==> src/rtl/button_conditioner.sv <==
// Input front end for the countdown timer: synchronise, debounce and edge-detect the KEY/SW
// levels, and derive a long-press event and a registered run/pause level.
module button_conditioner #(
    parameter int DEBOUNCE_CYCLES   = 1000000,
    parameter int LONG_PRESS_CYCLES = 100000000,
    parameter int CW                = 32
) (
    input  logic       cin,
    input  logic       rst,
    input  logic [1:0] button,
    input  logic       sw,
    output logic       reset_pulse,
    output logic       hold_pulse,
    output logic       pause_pulse,
    output logic       run,
    output logic       sw_level,
    output logic       sw_edge
);

    localparam int NUM_IN = 3;
    // Lanes 0/1 are active-low keys (idle high); lane 2 is the preset switch (idle low).
    localparam logic [NUM_IN-1:0] INIT = 3'b011;

    typedef enum logic [1:0] {IDLE, HELD, FIRED} hold_state_t;

    logic [NUM_IN-1:0]         raw;
    logic [NUM_IN-1:0]         sync1;
    logic [NUM_IN-1:0]         sync2;
    logic [NUM_IN-1:0]         acc;
    logic [NUM_IN-1:0][CW-1:0] cnt;
    logic [1:0]                btn_prev;
    logic [1:0]                press;
    logic                      release0;
    hold_state_t               hold_state;
    logic [CW-1:0]             hold_cnt;

    assign raw      = {sw, button};
    assign press    = btn_prev & ~acc[1:0];
    assign release0 = ~btn_prev[0] & acc[0];

    // Per-lane 2-flop synchroniser and stability counter.
    always_ff @(posedge cin or posedge rst) begin
        if (rst) begin
            sync1 <= INIT;
            sync2 <= INIT;
            acc   <= INIT;
            cnt   <= '0;
        end else begin
            sync1 <= raw;
            sync2 <= sync1;
            for (int i = 0; i < NUM_IN; i++) begin
                if (sync2[i] == acc[i]) begin
                    cnt[i] <= '0;
                end else if (cnt[i] == CW'(DEBOUNCE_CYCLES - 1)) begin
                    acc[i] <= sync2[i];
                    cnt[i] <= '0;
                end else begin
                    cnt[i] <= cnt[i] + CW'(1);
                end
            end
        end
    end

    // Edge detection one cycle after acceptance; sw_level doubles as the previous sw value.
    always_ff @(posedge cin or posedge rst) begin
        if (rst) begin
            btn_prev    <= 2'b11;
            reset_pulse <= 1'b0;
            pause_pulse <= 1'b0;
            run         <= 1'b1;
            sw_level    <= 1'b0;
            sw_edge     <= 1'b0;
        end else begin
            btn_prev    <= acc[1:0];
            reset_pulse <= press[0];
            pause_pulse <= press[1];
            if (press[1]) run <= ~run;
            sw_level    <= acc[2];
            sw_edge     <= acc[2] ^ sw_level;
        end
    end

    // Held count is 1 on the press cycle, so the fire cycle is LONG_PRESS_CYCLES-1 after it.
    always_ff @(posedge cin or posedge rst) begin
        if (rst) begin
            hold_state <= IDLE;
            hold_cnt   <= '0;
            hold_pulse <= 1'b0;
        end else begin
            hold_pulse <= 1'b0;
            case (hold_state)
                IDLE: begin
                    if (press[0]) begin
                        hold_cnt <= CW'(1);
                        if (LONG_PRESS_CYCLES <= 1) begin
                            hold_state <= FIRED;
                            hold_pulse <= 1'b1;
                        end else begin
                            hold_state <= HELD;
                        end
                    end
                end
                HELD: begin
                    if (release0) begin
                        hold_state <= IDLE;
                        hold_cnt   <= '0;
                    end else begin
                        hold_cnt <= hold_cnt + CW'(1);
                        if (hold_cnt == CW'(LONG_PRESS_CYCLES - 1)) begin
                            hold_state <= FIRED;
                            hold_pulse <= 1'b1;
                        end
                    end
                end
                FIRED: begin
                    if (release0) begin
                        hold_state <= IDLE;
                        hold_cnt   <= '0;
                    end
                end
                default: hold_state <= IDLE;
            endcase
        end
    end

endmodule
==> config.mk <==
export PLATFORM = asap7
export DESIGN_NAME = button_conditioner
export DESIGN_NICKNAME = d
export VERILOG_FILES = /design/src/rtl/button_conditioner.sv
export SDC_FILE = /design/constraint.sdc
export NUM_CORES = 1
export LEC_CHECK = 0
export BUFFER_PORTS_ARGS = -buffer_cell BUFx2_ASAP7_75t_R
export CAP_MARGIN = 20
export CORE_ASPECT_RATIO = 1.1
export CORE_UTILIZATION = 30
export CORNER = BC
export CTS_CLUSTER_SIZE = 10
export DETAILED_ROUTE_END_ITERATION = 8
export HOLD_SLACK_MARGIN = 5.0
export PLACE_DENSITY_LB_ADDON = 0.12
export SLEW_MARGIN = 10
export SYNTH_ARGS = -nofsm -noshare
export SYNTH_HDL_FRONTEND = slang
export SYNTH_SLANG_ARGS = --single-unit
==> constraint.sdc <==
# times in ps, capacitances in fF
create_clock -name cin -period 488 [get_ports cin]
set_input_delay 73.2 -clock cin [delete_from_list [all_inputs] [get_ports cin]]
set_output_delay 73.2 -clock cin [all_outputs]
set_load 2 [all_outputs]
==> flow_summary_export.csv, run 1 <==
group,metric,value,unit
cts,clk_latency,63,ps
global_routing,gr-total-overflow,0,
sta,rsz0062_at_grt,"no",
cells_and_area,final_area,126,sq um
route,vias,6938,
logic_synthesis,ys_types,33,
sta,holdWs,20.0,ps
worst_hold_path,whs_endpoint,"sync1[1]$_DFF_PP1_",
cts,cts-resized-gates,0,
sta,post-route-min-period,298,ps
floorplanning,pin_count,11,
cells_and_area,mostFrequentLayoutCells,"DFFASRHQNx1 (147), TIEHIx1 (147), AND3x1 (75), OR3x1 (57), OAI21x1 (49)",
outcome,status,"finished clean",
worst_hold_path,worstHoldStart,"button[1]",
worst_setup_path,crit_chain,"OR5x2, OR5x1, OR3x1, XOR2x2, AND2x2",
route,drt-total-wl,1960,um
worst_setup_path,critPathMaxFanout,14,
route,wl_m2,854,um
power,pwr_density_cell,6200,nW/um^2
cts,numCtsBuffers,17,
global_routing,track_usage,0.0559,
sta,worst_pin_slew,208,ps
logic_synthesis,synth_top_area_frac,0.506,
logic_synthesis,async_flop_share,1.00,
route,m3_length,1020,um
worst_hold_path,worstHoldPathType,"input pin to flop",
cells_and_area,layout-drive-gt1-share,0.212,
cts,postCtsSetupRepairBufs,0,
logic_synthesis,syn_area,110,sq um
cells_and_area,nets,859,
worst_setup_path,crit_slowest_cell,"OR3x1",
sta,finalHoldViolations,0,
floorplanning,fp.dieW,20.3,um
global_routing,grt_pass1_wl,3220,um
worst_setup_path,cp_slowest_stage_delay,64,ps
route,drc,0,
worst_setup_path,r2r_end,"cnt[50]$_DFF_PP0_",
worst_setup_path,start_kind,"flop",
floorplanning,die_area,448,sq um
logic_synthesis,syn_avg_cell_area,0.157,sq um
worst_setup_path,cp.arrival,346,ps
sta,finalSetupViolCount,0,
route,wl_per_cell,1.94,um
sta,slew_headroom,0.349,
cells_and_area,fillerInstances,1753,
worst_setup_path,end_kind,"flop",
floorplanning,die_height,22.1,um
sta,fin_tns_setup,0,ps
power,ir_drop,0.00213,V
floorplanning,coreArea,364,sq um
worst_hold_path,worstHoldPathCells,2,
cts,cts_tree,"done",
cells_and_area,syn_to_final_growth,14.4,%
sta,finalCritPeriodShare,0.610,
global_routing,grt_start_max_net_pins,33,
sta,fin_skew,3.83,ps
route,route.m4.wl,52,um
logic_synthesis,yosysTopAreaCell,"DFFASRHQNx1",
logic_synthesis,syn_inst,700,
route,drt_iter0_drc,144,
place,routabilityCongestion,0.544,
worst_setup_path,crit_type,"flop to flop",
sta,timing.fmax,3360,MHz
cts,cts_hold_buf,3,
logic_synthesis,yosys_warnings,1,
worst_setup_path,required,536,ps
worst_setup_path,rrSetupSlack,190,ps
cts,htree_levels,4,
place,io_buffers,10,
global_routing,grt_pass1_vias,6456,
cts,clk_path_buf_depth,2,
floorplanning,floorplan.rows,74,
cts,root_buffer,"BUFx4",
logic_synthesis,yosys-top-cells-area,"DFFASRHQNx1 (51%), AND3x1 (6.0%), OAI21x1 (5.2%)",
route,vias_per_cell,6.85,
logic_synthesis,seq_area_frac_synth,0.506,
flow_run,maxCapViolCount,0,
place,dp_hpwl,1330,um
cts,cts_sinks,147,
cts,clkTransAtPathRegs,13,ps
power,leakage,56.6,nW
worst_setup_path,cp_top_family,"simple AND/OR/NAND/NOR gates",
place,post_dp_cell_area,120,sq um
route,antenna_left,0,
logic_synthesis,ys_ff_latch,147,
worst_setup_path,critPathBufInv,0,
sta,maxSlewViolCount,0,
cells_and_area,diodes,0,
route,drtPass1Iterations,4,
worst_setup_path,r2r_cells,5,
worst_setup_path,reg2reg_from,"cnt[32]$_DFF_PP0_",
logic_synthesis,synth_ff_type,"DFFASRHQNx1",
floorplanning,initial_core_util,0.303,
[per-layer routing]
layer / part of all wire / GRT usage
M6: 0 / 0
M3: 0.52 / 0.114
M2: 0.44 / 0.129
M5: 0.019 / 0.0167
M4: 0.026 / 0.0140
M7: 0 / 0
[synthesized netlist by cell type, types with 2 or more instances]
cell / n
AO31x2: 7
OA21x2: 6
OR2x2: 36
AO21x1: 7
BUFx2: 25
OR5x1: 14
NAND2x1: 44
AND4x1: 21
DFFASRHQNx1: 147
AND3x2: 2
AOI21x1: 11
OAI21x1: 49
XOR2x2: 25
NOR2x1: 24
BUFx6f: 2
INVx1: 38
AND3x1: 75
AND2x2: 26
BUFx3: 2
OA211x2: 21
OR4x1: 38
AOI211x1: 2
OA31x2: 3
XNOR2x2: 4
AND5x1: 7
OR3x1: 57
[worst register-to-register path: cells and delay by family, from the launching register on]
family                    cells  stage delay (ps)
and+or+nand+nor               4              190
DFF                           1               54
xor gates and xnor gates      1               39
[cells by family (layout without fill, tap and decap cells)]
kind of cell | after synthesis | count (layout) | share of synthesized area
compound gates | 107 | 107 | 0.122
xor+xnor | 29 | 29 | 0.0422
fa+ha+maj | 1 | 1 | 0.00119
buf+inv | 67 | 86 | 0.0359
flops | 147 | 147 | 0.506
other cells | 1 | 147 | 0.000397
simple gates | 348 | 348 | 0.292
[per-stage QoR]
| step | std cells | power, W | utilization | setup slack (ps) |
|---|---|---|---|---|
| 6_report | 1013 | 0.000782 | 0.347 | 190 |
| 2_1_floorplan | 846 | 0.000298 | - | 23.7 |
| 4_1_cts | 1013 | 0.000795 | 0.347 | 192 |
| 3_5_place_dp | 980 | 0.000305 | 0.331 | 195 |
| 3_3_place_gp | 978 | 0.000302 | 0.329 | 196 |
| 5_1_grt | 1013 | 0.000812 | 0.347 | 181 |
[final cells by class]
class,count,area (sq um),area share
tap,148,4.32,0.0343
multi-input combinational,485,50.4,0.400
sequential,147,55.7,0.442
clock buffer,25,5.18,0.0411
inverter,38,1.69,0.0134
tie,147,6.43,0.0510
clock inverter,5,0.394,0.00312
timing repair buffer,18,1.85,0.0147
[worst max path at each step]
stage                             startpoint                       end  slack [ps]  cells past startpoint
after CTS                  cnt[32]$_DFF_PP0_         cnt[50]$_DFF_PP0_         192                      5
final                      cnt[32]$_DFF_PP0_         cnt[50]$_DFF_PP0_         190                      5
after detailed placement   cnt[32]$_DFF_PP0_         cnt[50]$_DFF_PP0_         195                      5
after global routing      acc[0]$_DFFE_PP1P_  hold_cnt[31]$_DFFE_PP0P_         181                      5
after floorplan                          rst        acc[0]$_DFFE_PP1P_          24                      1
after global placement     cnt[32]$_DFF_PP0_         cnt[50]$_DFF_PP0_         196                      5
[where the power goes]
| part | switching [W] | internal (W) | total [W] |
|---|---|---|---|
| sequential | 0.00000384 | 0.000257 | 0.000261 |
| combinational | 0.0000281 | 0.0000101 | 0.0000383 |
| clock | 0.000179 | 0.000304 | 0.000483 |
[state kept, by name, indices dropped and copies added, names as in the netlist, 2 cells and up]
| signal | count |
|---|---|
| btn_prev | 2 |
| hold_cnt | 32 |
| cnt | 96 |
| sync2 | 3 |
| acc | 3 |
| hold_state | 2 |
| sync1 | 3 |
Power figures use the tool's default switching activity.
==> run 2: changes to the inputs <==
- clock period: 488 -> 310 ps (I/O delays scaled with it)
==> flow_summary_export.csv, run 2 (synthesized netlist as in run 1, its figures left out) <==
group,metric,value,unit
worst_setup_path,crit_chain,"OR5x2, OR5x1, OR3x1, XOR2x2, AND2x2",
sta,slew_headroom,0.471,
power,ir_drop,0.00442,V
sta,finalHoldViolations,0,
power,p_sw,0.000337,W
route,antenna_left,0,
cts,clk_latency,65,ps
sta,rsz0062_at_grt,"no",
cts,cts-resized-gates,0,
cells_and_area,top_register,"cnt",
sta,finalSetupViolCount,0,
flow_run,maxCapViolCount,0,
floorplanning,floorplan.rows,74,
worst_setup_path,start_kind,"flop",
place,io_buffers,10,
floorplanning,initial_core_util,0.303,
worst_setup_path,cp_slowest_stage_delay,58,ps
cts,cts_tree,"done",
route,wl_per_cell,1.88,um
route,vias,7050,
power,p_clk_frac,0.609,
cts,cts_sinks,147,
cells_and_area,diodes,0,
worst_setup_path,cp.arrival,325,ps
cells_and_area,syn_to_final_growth,14.6,%
outcome,status,"finished clean",
global_routing,grt_pass1_wl,3170,um
cts,postCtsSetupRepairBufs,0,
worst_setup_path,crit_slowest_cell,"OR3x1",
cells_and_area,layout-drive-gt1-share,0.222,
floorplanning,pin_count,11,
route,vias_per_cell,6.88,
worst_setup_path,crit_type,"flop to flop",
cts,root_buffer,"BUFx4",
worst_setup_path,critPathMaxFanout,14,
sta,maxSlewViolCount,0,
sta,post-route-min-period,276,ps
power,pwr_density_cell,9520,nW/um^2
global_routing,track_usage,0.0548,
cells_and_area,largest_register_ffs,96,
floorplanning,die_area,448,sq um
cts,htree_levels,4,
worst_setup_path,required,359,ps
cts,clk_path_buf_depth,2,
power,total_power,0.00120,W
cells_and_area,largestRegisters,"cnt (96), hold_cnt (32)",
place,dp_hpwl,1300,um
route,drt_iter0_drc,184,
floorplanning,die_height,22.1,um
sta,fin_skew,4.58,ps
cells_and_area,mostFrequentLayoutCells,"DFFASRHQNx1 (147), TIEHIx1 (147), AND3x1 (75), OR3x1 (57), OAI21x1 (49)",
place,routabilityCongestion,0.527,
sta,fin_tns_setup,0,ps
worst_hold_path,worstHoldPathType,"input pin to asynchronous set/reset pin",
cts,numCtsBuffers,17,
power,p_seq_frac,0.341,
route,drtPass1Iterations,3,
power,p_int,0.000864,W
cells_and_area,nets,869,
worst_setup_path,end_kind,"flop",
route,drt-total-wl,1930,um
power,swShare,0.281,
sta,worst_pin_slew,169,ps
sta,finalCritPeriodShare,0.890,
power,p_comb_frac,0.050,
floorplanning,coreArea,364,sq um
global_routing,grt_pass1_vias,6337,
sta,timing.fmax,3620,MHz
floorplanning,fp.dieW,20.3,um
route,drc,0,
global_routing,grt_start_max_net_pins,64,
cts,cts_hold_buf,9,
global_routing,gr-total-overflow,0,
cts,clkTransAtPathRegs,12,ps
power,leakage,56.9,nW
[run 2: cell types whose count changed in the layout (fill, tap and decap cells not counted), sizes merged]
cell,previous run,this run
BUF,43,54
INV,43,44
[run 2: layout make-up]
type | count | area, sq um
clock buffer | 26 | 4.91
clock inverter | 6 | 0.467
inverter | 38 | 1.69
fill | 1747 | 237
multi-input combinational | 485 | 50.4
timing repair buffer | 28 | 2.29
sequential | 147 | 55.7
tap | 148 | 4.32
tie | 147 | 6.43
[run 2: worst max-delay path, delay by kind of cell, from the launching register on]
kind,cells,cell delay [ps]
xor gates and xnor gates,1,38
DFF,1,53
and+or+nand+nor,4,166
[run 2: path summary, 6_finish.rpt]
| path | slack (ps) | depth (start not counted) | end | from |
|---|---|---|---|---|
| worst max-delay path | 34 | 5 | cnt[50]$_DFF_PP0_ | cnt[32]$_DFF_PP0_ |
| worst min-delay path | 14 | 2 | cnt[85]$_DFF_PP0_ | rst |
| worst max register to register | 34 | 5 | cnt[50]$_DFF_PP0_ | cnt[32]$_DFF_PP0_ |
| worst min register to register | 29 | 1 | sync2[2]$_DFF_PP0_ | sync1[2]$_DFF_PP0_ |
| max in group asynchronous | 214 | 3 | hold_cnt[3]$_DFFE_PP0P_ | rst |
| min in group cin | 17 | 4 | sync1[0]$_DFF_PP1_ | button[0] |
[run 2: per-layer routing]
layer  wire length [um]  share of wire  vias up  track usage
M2                  872           0.45     4162        0.133
M1                    -              -     2687            -
M5                   35          0.018        0       0.0157
M4                   77          0.040       28       0.0162
M6                    0              0        0            0
M3                  943           0.49      173        0.104
M7                    0              0        -            0
[run 2: power by group through the flow]
stage,Sequential (W),Combinational (W),Clock (W)
after floorplan,0.000419,0.0000492,0
after global routing,0.000410,0.0000647,0.000772
final,0.000410,0.0000595,0.000732
after CTS,0.000410,0.0000601,0.000751
after global placement,0.000420,0.0000577,0
after detailed placement,0.000420,0.0000576,0
[run 2: through the flow]
stage	hold WS (ps)	setup slack, ps	util	instance area [sq um]	std cells
final	14.0	34.0	0.347	126	1025
after global routing	12.4	28.2	0.347	126	1025
after CTS	12.3	36.4	0.347	126	1025
after detailed placement	31.3	39.9	0.331	120	984
after global placement	31.2	39.7	0.331	120	984
after floorplan	30.8	65.2	-	117	846
